===== src/rtl/uart_cmd_wrapper.sv =====
// UART front end: pairs received 8N1 bytes into a 16-bit command
// and serialises a single response byte back to the remote.
module uart_cmd_wrapper #(
  parameter int BAUD_DIV = 2604
) (
  input  logic        clk,
  input  logic        rst_n,
  input  logic        RX,
  output logic        TX,
  output logic [15:0] cmd,
  output logic        cmd_rdy,
  input  logic        clr_cmd_rdy,
  input  logic        trmt,
  input  logic [7:0]  resp,
  output logic        tx_done
);

  localparam int CW = $clog2(BAUD_DIV + 1);
  localparam logic [CW-1:0] BAUD_LAST = CW'(BAUD_DIV - 1);
  localparam logic [CW-1:0] HALF_LAST = CW'(BAUD_DIV / 2 - 1);

  typedef enum logic [2:0] {
    RX_IDLE,
    RX_START,
    RX_DATA,
    RX_STOP,
    RX_WAIT
  } rx_state_t;

  typedef enum logic {
    TX_IDLE,
    TX_XMIT
  } tx_state_t;

  logic          r_rx_meta;
  logic          r_rx_sync;
  logic          r_rx_prev;
  rx_state_t     r_rx_state;
  logic [CW-1:0] r_rx_cnt;
  logic [3:0]    r_rx_bits;
  logic [7:0]    r_rx_shift;
  logic          r_rx_byte;

  logic          r_asm_low;
  logic [15:0]   r_cmd;
  logic          r_cmd_rdy;

  tx_state_t     r_tx_state;
  logic [CW-1:0] r_tx_cnt;
  logic [3:0]    r_tx_bits;
  logic [9:0]    r_tx_shift;
  logic          r_tx_done;

  logic w_fall;
  logic w_start_ok;
  logic w_frm_err;

  assign w_fall = r_rx_prev & ~r_rx_sync;

  assign w_start_ok = (r_rx_state == RX_START) &&
                      (r_rx_cnt == HALF_LAST) &&
                      !r_rx_sync;

  assign w_frm_err = (r_rx_state == RX_STOP) &&
                     (r_rx_cnt == BAUD_LAST) &&
                     !r_rx_sync;

  assign TX      = r_tx_shift[0];
  assign cmd     = r_cmd;
  assign cmd_rdy = r_cmd_rdy;
  assign tx_done = r_tx_done;

  // Presetting to 1 keeps reset release from looking like a start edge.
  always_ff @(posedge clk or negedge rst_n) begin
    if (!rst_n) begin
      r_rx_meta <= 1'b1;
      r_rx_sync <= 1'b1;
      r_rx_prev <= 1'b1;
    end else begin
      r_rx_meta <= RX;
      r_rx_sync <= r_rx_meta;
      r_rx_prev <= r_rx_sync;
    end
  end

  always_ff @(posedge clk or negedge rst_n) begin
    if (!rst_n) begin
      r_rx_state <= RX_IDLE;
      r_rx_cnt   <= '0;
      r_rx_bits  <= '0;
      r_rx_shift <= '0;
      r_rx_byte  <= 1'b0;
    end else begin
      r_rx_byte <= 1'b0;
      case (r_rx_state)
        RX_IDLE: begin
          r_rx_cnt <= '0;
          if (w_fall) r_rx_state <= RX_START;
        end
        RX_START: begin
          if (r_rx_cnt == HALF_LAST) begin
            r_rx_cnt   <= '0;
            r_rx_bits  <= '0;
            r_rx_state <= r_rx_sync ? RX_IDLE : RX_DATA;
          end else begin
            r_rx_cnt <= r_rx_cnt + CW'(1);
          end
        end
        RX_DATA: begin
          if (r_rx_cnt == BAUD_LAST) begin
            r_rx_cnt   <= '0;
            r_rx_shift <= {r_rx_sync, r_rx_shift[7:1]};
            r_rx_bits  <= r_rx_bits + 4'd1;
            if (r_rx_bits == 4'd7) r_rx_state <= RX_STOP;
          end else begin
            r_rx_cnt <= r_rx_cnt + CW'(1);
          end
        end
        RX_STOP: begin
          if (r_rx_cnt == BAUD_LAST) begin
            r_rx_cnt <= '0;
            if (r_rx_sync) begin
              r_rx_byte  <= 1'b1;
              r_rx_state <= RX_IDLE;
            end else begin
              r_rx_state <= RX_WAIT;
            end
          end else begin
            r_rx_cnt <= r_rx_cnt + CW'(1);
          end
        end
        RX_WAIT: begin
          if (r_rx_sync) r_rx_state <= RX_IDLE;
        end
        default: r_rx_state <= RX_IDLE;
      endcase
    end
  end

  // A new start bit drops the flag so it never covers a half-written cmd.
  always_ff @(posedge clk or negedge rst_n) begin
    if (!rst_n) begin
      r_asm_low <= 1'b0;
      r_cmd     <= '0;
      r_cmd_rdy <= 1'b0;
    end else begin
      if (r_rx_byte) begin
        if (!r_asm_low) begin
          r_cmd[15:8] <= r_rx_shift;
          r_asm_low   <= 1'b1;
        end else begin
          r_cmd[7:0]  <= r_rx_shift;
          r_asm_low   <= 1'b0;
        end
      end else if (w_frm_err) begin
        r_asm_low <= 1'b0;
      end
      if (r_rx_byte && r_asm_low) begin
        r_cmd_rdy <= 1'b1;
      end else if (clr_cmd_rdy || w_start_ok) begin
        r_cmd_rdy <= 1'b0;
      end
    end
  end

  always_ff @(posedge clk or negedge rst_n) begin
    if (!rst_n) begin
      r_tx_state <= TX_IDLE;
      r_tx_cnt   <= '0;
      r_tx_bits  <= '0;
      r_tx_shift <= '1;
      r_tx_done  <= 1'b0;
    end else begin
      case (r_tx_state)
        TX_IDLE: begin
          if (trmt) begin
            r_tx_shift <= {1'b1, resp, 1'b0};
            r_tx_cnt   <= '0;
            r_tx_bits  <= '0;
            r_tx_done  <= 1'b0;
            r_tx_state <= TX_XMIT;
          end
        end
        TX_XMIT: begin
          if (r_tx_cnt == BAUD_LAST) begin
            r_tx_cnt   <= '0;
            r_tx_shift <= {1'b1, r_tx_shift[9:1]};
            if (r_tx_bits == 4'd9) begin
              r_tx_done  <= 1'b1;
              r_tx_state <= TX_IDLE;
            end else begin
              r_tx_bits <= r_tx_bits + 4'd1;
            end
          end else begin
            r_tx_cnt <= r_tx_cnt + CW'(1);
          end
        end
        default: r_tx_state <= TX_IDLE;
      endcase
    end
  end

endmodule


===== config.mk =====
export PLATFORM = asap7
export DESIGN_NAME = uart_cmd_wrapper
export DESIGN_NICKNAME = d
export VERILOG_FILES = /design/src/rtl/uart_cmd_wrapper.sv
export SDC_FILE = /design/constraint.sdc
export NUM_CORES = 1
export LEC_CHECK = 0
export ABC_AREA = 1
export BUFFER_PORTS_ARGS = -buffer_cell BUFx2_ASAP7_75t_R
export CELL_PAD_IN_SITES_DETAIL_PLACEMENT = 0
export CELL_PAD_IN_SITES_GLOBAL_PLACEMENT = 2
export CORE_AREA = 1 1 10.4 19.8
export CORNER = BC
export CTS_CLUSTER_SIZE = 40
export DETAILED_ROUTE_END_ITERATION = 12
export DIE_AREA = 0 0 11.4 20.8
export PLACE_DENSITY = 0.77
export SYNTH_ARGS = -nofsm -noshare
export SYNTH_HDL_FRONTEND = slang
export SYNTH_SLANG_ARGS = --single-unit

===== constraint.sdc =====
# times in ps, capacitances in fF
create_clock -name clk -period 180 [get_ports clk]
set_input_delay 27 -clock clk [delete_from_list [all_inputs] [get_ports clk]]
set_output_delay 27 -clock clk [all_outputs]
set_load 5 [all_outputs]

After elaboration in Yosys (flattened, before gate mapping)
Cells that the tools add are included.
{"block": "totals", "ff_bits": 77, "inputBits": 13}
{"block": "classes", "n_addsub": 4, "n_eq_ne": 19, "muxes": 41, "bitwise_logic": 4, "n_reduce_logical": 21}
{"op": "2-to-1 mux 12 bit", "n": 4}
{"op": "one-hot mux 12 bit (3 select lines)", "n": 1}
{"op": "adder 12 x 1 -> 12 bit, second input constant", "n": 2}
{"op": "== test 12 bit, second input constant", "n": 2}
{"op": "one-hot mux 12 bit (2 select lines)", "n": 1}
{"op": "2-to-1 mux 3 bit", "n": 7}
{"op": "2-to-1 mux 10 bit", "n": 2}
{"op": "2-to-1 mux 4 bit", "n": 5}
{"op": "one-hot mux 10 bit (2 select lines)", "n": 1}
{"op": "one-hot mux 4 bit (2 select lines)", "n": 2}
{"op": "one-hot mux 3 bit (5 select lines)", "n": 1}
{"op": "2-to-1 mux 1 bit", "n": 14}
{"op": "== test 12 x 11 -> 1 bit, second input constant", "n": 1}
{"op": "inequality test 2 bit, second input constant", "n": 6}
{"op": "AND reduction 3 bit", "n": 3}
{"op": "adder 4 x 1 -> 4 bit, second input constant", "n": 2}
{"op": "inequality test 2 x 1 -> 1 bit, second input constant", "n": 4}
{"op": "AND reduction 2 bit", "n": 4}
{"op": "== test 3 x 2 -> 1 bit, second input constant", "n": 2}
{"op": "AND reduction 6 bit", "n": 1}
{"op": "nonzero test 2 bit", "n": 3}
{"op": "logical AND 1 bit", "n": 5}
{"op": "== test 4 x 3 -> 1 bit, second input constant", "n": 1}
{"op": "== test 4 bit, second input constant", "n": 1}
{"op": "11 further kinds", "n": 14}

Depth between registers and ports, before layout
Gate-level depths: netlist of the first run.
{"block": "depth", "depth_word": 6, "ltp_mapped": 10}

Least setup slack after synthesis of the first run
OpenSTA, ideal clock, no wires.
{"block": "synth_path", "kind": "reg-to-reg", "start": "register r_rx_cnt[3]", "end": "register r_rx_bits[2]", "setup_ps": 15.1, "arrival_time_ps": 184.9, "slack_ps": -20.0, "stages_incl_launch_ff": 10, "n_path_buf": 1, "cell_sequence": "DFFASRHQNx1 INVx2 NAND2x2 NOR2x2 NAND2x2 NOR2x2 NAND2x2 BUFx12f NAND3x1 NAND2x2"}
{"block": "synth_via", "elab_chain_cells": 3}
{"item": "start: declaration", "line_no": "39", "source": "logic [CW-1:0] r_rx_cnt;"}
{"item": "start signal: assignment", "line_no": "106", "source": "r_rx_cnt <= r_rx_cnt + CW'(1);"}
{"item": "start signal: assignment", "line_no": "116", "source": "r_rx_cnt <= r_rx_cnt + CW'(1);"}
{"item": "start signal: assignment", "line_no": "129", "source": "r_rx_cnt <= r_rx_cnt + CW'(1);"}
{"item": "== test 12 bit or == test 12 x 11 -> 1 bit (tied branches)", "line_no": "110, 101"}
{"item": "inequality test 2 bit (no source line) or inequality test 2 x 1 -> 1 bit (tied branches)"}
{"item": "AND reduction 3 bit (no source line) *"}
{"item": "end signal: assignment", "line_no": "113", "source": "r_rx_bits <= r_rx_bits + 4'd1;"}
{"item": "end: declaration", "line_no": "40", "source": "logic [3:0] r_rx_bits;"}
Mark *: on every way between the ends. The rest lies on a longest branch, timed or not.
A chain may end at the register's enable or synchronous reset.

Worst setup path in the final report of the first run
{"block": "layout_path", "start": "register r_rx_cnt[1]", "end": "register r_asm_low"}
{"block": "layout_via", "elab_chain_cells": 4}
{"item": "== test 12 bit", "line_no": "65", "source": "(r_rx_cnt == BAUD_LAST) &&"}
{"item": "logical AND 1 bit", "line_no": "64", "source": "assign w_frm_err = (r_rx_state == RX_STOP) &&"}
{"item": "logical AND 1 bit", "line_no": "65"}
{"item": "nonzero test 2 bit (no source line)"}
{"item": "end signal: assignment", "line_no": "143", "source": "r_asm_low <= 1'b0;"}
{"item": "end signal: assignment", "line_no": "150", "source": "r_asm_low <= 1'b1;"}
{"item": "end signal: assignment", "line_no": "153", "source": "r_asm_low <= 1'b0;"}
{"item": "end: declaration", "line_no": "44", "source": "logic r_asm_low;"}
No other way between the ends.

==> results of run 1 <==
-- layout make-up --
cell class / instances / share of cell area
multi-input combinational: 300 / 0.3749
sequential: 76 / 0.3329
timing repair buffer: 143 / 0.1479
tap: 138 / 0.04650
inverter: 71 / 0.03875
tie: 76 / 0.03842
clock buffer: 10 / 0.01146
clock inverter: 6 / 0.009099
-- synthesized netlist by cell type, types with 2 or more instances --
master / n / area, um2
INVx1: 64 / 2.799
BUFx2: 6 / 0.4374
NOR2x2: 4 / 0.5832
NAND2x1: 50 / 4.374
OAI22x1: 4 / 0.5832
DFFASRHQNx1: 76 / 28.81
AOI21x1: 5 / 0.5832
AND3x1: 10 / 0.8748
BUFx6f: 5 / 0.7290
AND4x1: 4 / 0.4082
XOR2x2: 14 / 2.245
AND2x2: 8 / 0.6998
NAND2x2: 11 / 1.604
INVx2: 5 / 0.2916
XNOR2x2: 2 / 0.3208
OR4x1: 3 / 0.3062
OA21x2: 9 / 0.9185
OAI21x1: 35 / 4.082
AO21x1: 42 / 3.674
INVx5: 2 / 0.2041
NOR2x1: 77 / 6.736
NAND3x1: 13 / 2.085
OR2x2: 4 / 0.3499
BUFx3: 2 / 0.1750
-- stage by stage --
step                      std cells  setup TNS (ps)    util
final                           820          -46.03  0.4972
after global routing            820          -181.8  0.4972
after CTS                       809          -19.19  0.4861
after detailed placement        762          -12.40  0.4600
after global placement          762          -1.290  0.4600
after floorplan                 537          -160.4       -
-- worst max-delay path, stage by stage, from the launching register on --
cell         delay, ps
DFFASRHQNx1         48
BUFx6f              17
INVx5                6
NAND2x2             10
NOR2x2               9
NAND2x2             15
NOR2x2              18
BUFx6f              19
NAND2x2              8
NAND2x1              8
OAI21x1              9
-- what timing repair did --
action                     4_1_cts  5_1_grt
hold buffers                    15        0
cloned                           3        1
resized for setup                8       21
pin swaps                       15       21
setup buffers                   14       10
setup endpoints to repair       37       47
hold endpoints to repair        21        0
-- where the power goes --
group | switching [mW] | internal [mW] | total (mW)
combinational | 0.295 | 0.239 | 0.534
clock | 0.258 | 0.152 | 0.410
sequential | 0.0265 | 0.442 | 0.468
total | 0.579 | 0.833 | 1.41
-- metal layers --
metal  vias up  GRT usage  wire (um)
M6           0          0          0
M1        1793          -          -
M2        2499     0.1197        403
M3         107     0.1833        843
M7           -          0          0
M5           0    0.02732         47
M4          35    0.01161         40
-- cells in the final DEF, fill, tap and decap left out --
cell	synthesis	routed
OR2x2	4	4
NAND3x1	13	8
OR3x1	1	1
XOR2x2	14	14
INVx1	64	62
AO22x1	1	1
DFFASRHQNx1	76	76
INVx4	0	2
BUFx3	2	80
AND3x2	0	2
BUFx2	6	47
BUFx4	0	9
INVx3	0	1
NAND2x2	11	19
CKINVDCx5p33	0	1
AND2x2	8	8
INVx2	5	6
BUFx4f	1	1
INVx5	2	5
OAI21x1	35	35
NAND2x1	50	43
AOI22x1	1	1
AO21x1	42	42
TIEHIx1	1	76
OAI22x1	4	4
AOI21x1	5	5
NOR2x1	77	75
OA21x2	9	9
NOR2x2	4	6
NAND3x2	1	6
AND4x1	4	4
OR4x1	3	3
BUFx6f	5	16
AND3x1	10	8
XNOR2x2	2	2
-- cells by family after synthesis --
group | after synthesis
buf+inv | 86
flops | 76
xor+xnor | 16
simple gates | 186
other cells | 1
compound gates | 97
-- worst paths after layout --
path	end	slack [ps]	depth (start not counted)
min reg2reg	r_rx_sync$_DFF_PN1_	31	1
min	r_tx_shift[6]$_DFFE_PN1P_	5	3
max	r_asm_low$_DFFE_PN0P_	-4	10
max in group asynchronous	r_tx_shift[0]$_DFFE_PN1P_	140	3
max reg2reg	r_asm_low$_DFFE_PN0P_	-4	10
min in group clk	cmd_rdy$_DFFE_PN0P_	5	4
-- flip-flops by register name, indices dropped and copies added, names as in the netlist, 3 cells and up --
register	cells
r_tx_shift	9
r_rx_bits	4
cmd	16
r_rx_cnt	12
r_rx_state	3
r_rx_shift	8
r_tx_cnt	12
r_tx_bits	4
==> impl_results.md, run 1 <==
- Status: finished with violations
- Violations in the final reports: negative setup slack
- Mean Syn Cell Area: 0.1406 um2
- CP arrival: about 220 ps
- Buffer levels on the longest clock path: 2
- Rel. slew slack: 0.7952
- Count of distinct cell types in the synthesized netlist: 31
- First-pass GRT wire length: around 2.2 mm
- Global-route total usage across every layer: 0.07187
- Number of nets at the end of the flow: a little under 700
- H-tree Lvls: 3
- Total gr overflow: 0
- Port Buffer Count: 31
- DRC violation count after routing: 0
- TritonCTS clock tree: done
- Worst-case vdd ir drop: approximately 0.0042 V
- Fin crit share: 1.024
- Total Power Consumption: 1.412 mW
- Drt via density: 5.407
- Final hold vios: 0
- Critical Path End Type: flip-flop
- Compound-Gate Fraction of Synth Area: 0.1558
- Areal power density over the cells: between 15,000 and 20,000 nW/um2
- Filler Cell Count: roughly 990
- Count of pins over their slew limit: 0
- Clock latency of the later-clocked register in the worst-skew pair: slightly below 50 ps
- Highest clock rate: around 5400 MHz
- Vias: about 4,400
- Worst-Margin Slew: approximately 66 ps
- Worst Path Class, Setup: flip-flop to flip-flop
- Effective utilization at floorplan: 0.3732
- Classification of the worst-slack hold path: primary input to asynchronous set/reset pin
- Count of standard-cell rows: just under 70
- Largest net degree at the start of global routing: just over 40
- Clock transition at the register clock pins on the worst setup and hold paths after CTS: approximately 20 ps
- Post-synthesis instance total: 462
- Count of max-cap constraint violations: 0
- First element of the critical path: r_rx_cnt[1]$_DFFE_PN0P_
- Post-synthesis cell area: 64.95 um2
- Number of global-route vias before repair: 4,528
- Number of antenna repair diodes: 0
- Overall die height: 20.80 um
- Total half-perimeter wirelength after legalization and detailed placement: 1.020 mm
- Main combinational cell family by area after synthesis: simple AND/OR/NAND/NOR gates
- Unrepaired setup endpoints after global routing: true
- Core footprint: approximately 170 um2
- Pre-CTS worst setup slack: -1.466 ps
- Minimum period implied by the final worst setup slack: between 150 and 200 ps
- Clock root buffer: BUFx4
- Final wirelength: around 1.3 mm
- Worst Setup Slack, final: -4.316 ps
- Footprint of the multi-input gates: around 32 um2
- Async set-or-reset flop fraction in the synthesized netlist: 1.000
- Detailed-router iteration count before antenna repair: 3
- Design area: between 80 and 90 um2
- Share of post-route cells with drive strength above 1: 0.3490
- Leakage dissipation: 52.05 nW
- Sequential cell area: slightly below 30 um2
- Area of the die: between 200 and 250 um2
- Largest driver fanout on the critical path: 5
- Share of synthesized cell area in full adder, half adder and majority cells: 0
- Type of origin of the critical path: flip-flop
- Routability congestion estimate from global placement: about 0.55
- Required time at the endpoint of the critical path: about 210 ps
- Portion of the post-synthesis area used by sequential elements: 0.4435
- Simple-gate share of the synthesized area: 0.2833
- Average wire per cell in the routed design: 1.628 um
- Number of storage elements in the synthesis netlist: between 70 and 80
- Reg2Reg Launch Point: r_rx_cnt[1]$_DFFE_PN0P_
- Clock sink count: 76
- Layout area overhead: 33.22%
- I/O pin count: 32
- First-iteration detailed-routing DRC count: 64
- Final setup violating endpoints: 20
- Number of buffers created by CTS: 9
- Primary flip-flop cell chosen by synthesis mapping: DFFASRHQNx1
- Worst hold-check slack: roughly 5 ps
- Antenna Violating Nets Remaining: 0
- XOR/XNOR share of the synthesized area: 0.03951
- Setup Skew: between 4 and 5 ps
- Width of the die: 11.40 um
- Total placed instance area: 80.06 um2
- Number of warnings issued by yosys: 1
No activity file was read; power rests on OpenSTA's default activity.
==> run 2, diff against run 1 <==
==> config.mk (replaced) <==
export PLATFORM = asap7
export DESIGN_NAME = uart_cmd_wrapper
export DESIGN_NICKNAME = d
export VERILOG_FILES = /design/src/rtl/uart_cmd_wrapper.sv
export SDC_FILE = /design/constraint.sdc
export NUM_CORES = 1
export LEC_CHECK = 0
export BUFFER_PORTS_ARGS = -buffer_cell BUFx2_ASAP7_75t_R
export CELL_PAD_IN_SITES_DETAIL_PLACEMENT = 0
export CELL_PAD_IN_SITES_GLOBAL_PLACEMENT = 2
export CORE_AREA = 1 1 9.9 18.8
export CORNER = BC
export CTS_CLUSTER_SIZE = 40
export DETAILED_ROUTE_END_ITERATION = 12
export DIE_AREA = 0 0 10.9 19.8
export PLACE_DENSITY = 0.76
export SETUP_SLACK_MARGIN = 30.0
export SYNTH_ARGS = -nofsm -noshare
export SYNTH_HDL_FRONTEND = slang
export SYNTH_SLANG_ARGS = --single-unit
==> run 2 against run 1 <==
  * The flow still finishes with violations (negative setup slack)
  * Critical endpoint is now r_tx_cnt[11]$_DFFE_PN0P_
  * Largest power group is now registers
  * Clock power increased by 2%
  * Largest cell class is now registers
  * Hold slack got worse by 1.9 ps
  * Combinational power decreased by 18%
  * Wire length decreased by 13%
  * First-iteration DRC count increased by 84%
  * Fmax decreased by 4.8%
  * Cell area decreased by 11%
  * Count of clock-buffer cells in the layout decreased by 1
  * Cell count decreased by 11%
  * Global-route usage decreased by 0.56 points
  * Die area decreased by 9.0%
  * Synthesized cell count decreased by 15%
==> impl_results.md, run 2 <==
- Vias: roughly 4,200
- First-pass GRT wire length: about 1.8 mm
- Layout area overhead: 36.03%
- Worst-case vdd ir drop: between 0.005 and 0.006 V
- R2R cell count: 5
- Minimum period implied by the final worst setup slack: 193.6 ps
- Crit-path max cell delay: ~45 ps
- End point of the most critical hold path: r_tx_shift[1]$_DFFE_PN1P_
- Number of antenna repair diodes: 0
- Count of distinct cell types in the synthesized netlist: 28
- Areal power density over the cells: 17,940 nW/um2
- End of the worst register-to-register path: r_tx_cnt[11]$_DFFE_PN0P_
- Post-route core utilization: 0.4944
- Classification of the worst-slack hold path: primary input to flip-flop
- Count of pins over their slew limit: 0
- Largest net degree at the start of global routing: 24
- Setup Skew: 4.768 ps
- Max FFs per register: 16
- Width of the die: approximately 11 um
- Core footprint: between 150 and 200 um2
- Worst-Margin Slew: 56.81 ps
- Async set-or-reset flop fraction in the synthesized netlist: 1.000
- Number of storage elements in the synthesis netlist: 76
- Final hold vios: 0
- H-tree Lvls: 3
- Worst Setup Slack, final: -13.59 ps
- Primary flip-flop cell chosen by synthesis mapping: DFFASRHQNx1
- Type of origin of the critical path: flip-flop
- Most area-consuming cells after synthesis: DFFASRHQNx1 51%, OA21x2 6.1%, NAND2x1 6.0%, INVx1 4.9%, OR3x1 4.2%
- Portion of the post-synthesis area used by sequential elements: 0.5101
- Critical Path End Type: flip-flop
- Clock latency of the later-clocked register in the worst-skew pair: between 50 and 60 ps
- Total half-perimeter wirelength after legalization and detailed placement: approximately 830 um
- Global-route track usage on M4: 0.01268
- Routability congestion estimate from global placement: about 0.55
- Number of nets at the end of the flow: just over 600
- Footprint of the multi-input gates: roughly 25 um2
- Worst hold-check slack: 3.156 ps
- Gr busiest metal: M3
- Leading cell types in the layout, fill and taps excluded: 103 x BUFx3, 76 x DFFASRHQNx1, 76 x TIEHIx1, 59 x INVx1, 34 x OA21x2
- Mean Syn Cell Area: between 0.1 and 0.15 um2
- Final setup violating endpoints: 41
- Leakage dissipation: approximately 44 nW
- Library cell occupying the most area in the post-synthesis netlist: DFFASRHQNx1
- Effective utilization at floorplan: 0.3634
- Drt via density: about 5.8
- Dominant cell by count in the synthesized netlist: DFFASRHQNx1
- Total gr overflow: 0
- DRC violation count after routing: 0
- Sequential cell area: approximately 29 um2
- Clock transition at the register clock pins on the worst setup and hold paths after CTS: approximately 20 ps
- Detailed-router iteration count before antenna repair: 4
- Clock sink count: 76
- Post-synthesis instance total: 393
- Post-synthesis cell area: 56.48 um2
- Highest clock rate: between 5000 and 6000 MHz
- Cells on Worst Hold Path: 3
- Pre-CTS worst setup slack: -9.239 ps
- Average wire per cell in the routed design: 1.588 um
- Count of max-cap constraint violations: 0
- Reg2Reg Launch Point: r_tx_cnt[3]$_DFFE_PN0P_
- Number of buffers created by CTS: 9
- Status: finished with violations
- Buffer levels on the longest clock path: 2
- Critical hold path startpoint: resp[0]
- M3 global-route usage: 0.1585
- M2 GRT Util: 0.1213
- Most frequent standard cell in the layout excluding fill and tap cells: BUFx3
- Worst Path Class, Setup: flip-flop to flip-flop
- Count of standard-cell rows: 65
- TritonCTS clock tree: done
- Overall die height: 19.80 um
- Unrepaired setup endpoints after global routing: true
- Chain of cells forming the critical path: OR5x1 -> OR3x1 -> OR5x1 -> OAI21x1 -> AND3x2
- First-iteration detailed-routing DRC count: approximately 120
- CP arrival: between 200 and 250 ps
- Port Buffer Count: 31
- Area of the die: between 200 and 250 um2
- Required time at the endpoint of the critical path: between 200 and 250 ps
- Slack of the worst reg-to-reg path: -14 ps
- CP dominant cell by count: OR5x1
- Antenna Violating Nets Remaining: 0
- Global-route total usage across every layer: 0.06628
- Number of warnings issued by yosys: 1
- Rel. slew slack: 0.8225
- Cell type of the slowest stage on the worst timing path: DFFASRHQNx1
- Filler Cell Count: 867
- Fin crit share: 1.075
- Area share of the leading cell type in the synthesized netlist: 0.5101
- Clock root buffer: BUFx4
- Largest driver fanout on the critical path: 4
- Final wirelength: between 1 and 1.5 mm
- Most common library cells after synthesis: 76 x DFFASRHQNx1, 63 x INVx1, 39 x NAND2x1
- Share of post-route cells with drive strength above 1: 0.3867
- Number of global-route vias before repair: about 4,000
- I/O pin count: 32
- Violations in the final reports: negative setup slack
## run 2: changes by cell type in the layout (fill, tap and decap cells not counted), moves of 11 or more
cell     before  now
XOR2x2       14    0
OAI21x1      35   12
BUFx3        80  103
OR4x1         3   14
OA21x2        9   34
AO21x1       42   18
BUFx2        47   20
NAND2x2      19    6
OR3x1         1   26
NOR2x1       75   17
## run 2: kinds of logic (layout without fill, tap and decap cells)
family / count (synthesis) / in the layout / share of synthesized area
AO/OA/AOI/OAI: 84 / 85 / 0.1621
XOR/XNOR: 7 / 7 / 0.01988
buffers and inverters: 77 / 208 / 0.06918
flip-flops: 76 / 76 / 0.5101
other: 1 / 76 / 0.0007744
AND/OR/NAND/NOR: 148 / 148 / 0.2380
## run 2: worst max path at each step
stage | startpoint | end | slack [ps] | depth (start not counted)
3_5_place_dp | r_tx_cnt[3]$_DFFE_PN0P_ | r_tx_cnt[11]$_DFFE_PN0P_ | -9 | 5
3_3_place_gp | r_rx_cnt[3]$_DFFE_PN0P_ | r_rx_cnt[11]$_DFFE_PN0P_ | -8 | 5
4_1_cts | r_rx_cnt[3]$_DFFE_PN0P_ | r_rx_cnt[11]$_DFFE_PN0P_ | -13 | 5
5_1_grt | r_tx_cnt[3]$_DFFE_PN0P_ | r_tx_cnt[11]$_DFFE_PN0P_ | -19 | 5
2_1_floorplan | r_tx_cnt[0]$_DFFE_PN0P_ | r_tx_cnt[11]$_DFFE_PN0P_ | -29 | 6
6_report | r_tx_cnt[3]$_DFFE_PN0P_ | r_tx_cnt[11]$_DFFE_PN0P_ | -14 | 5
## run 2: layout make-up
type | instances | share of cell area
repair buffers | 129 | 0.1476
clock inverters | 7 | 0.01442
tie cells | 76 | 0.04326
multi-input cells | 240 | 0.3216
well taps | 130 | 0.04934
clock buffers | 9 | 0.01195
inverters | 63 | 0.03681
flip-flops and latches | 76 | 0.3750
## run 2: what timing repair did
item	in CTS	in global routing
hold buffers	8	0
pin swaps	28	11
setup buffers	18	14
setup endpoints to repair	65	77
cloned	2	1
gates resized for setup	14	21
endpoints found under the hold margin	9	0
## run 2: per-layer routing
metal / wire length [um] / up-vias / part of all wire
M1: - / 1645 / -
M7: 0 / - / 0
M5: 35 / 0 / 0.030
M3: 684 / 145 / 0.59
M4: 46 / 40 / 0.040
M6: 0 / 0 / 0
M2: 393 / 2405 / 0.34
## run 2: where the power goes
group / switching [mW] / total [mW] / internal [mW]
combinational: 0.207 / 0.440 / 0.233
sequential: 0.0375 / 0.520 / 0.482
clock: 0.268 / 0.418 / 0.150
total: 0.513 / 1.38 / 0.866
## run 2: per-stage QoR
stage               cells  power (mW)  cell area (um2)  setup TNS (ps)
floorplan             468      0.8130            60.32          -259.3
global route          730       1.421            76.84          -422.2
finish                730       1.378            76.84          -245.9
global placement      671      0.9141            70.07          -153.6
detailed placement    671      0.9175            70.07          -161.9
CTS                   715       1.383            74.81          -234.2
## run 2: critical path: cells and delay by family, from the launching register on
kind             cells  cell delay, ps
AND/OR/NAND/NOR      4             123
flip-flops           1              45
AO/OA/AOI/OAI        1              11
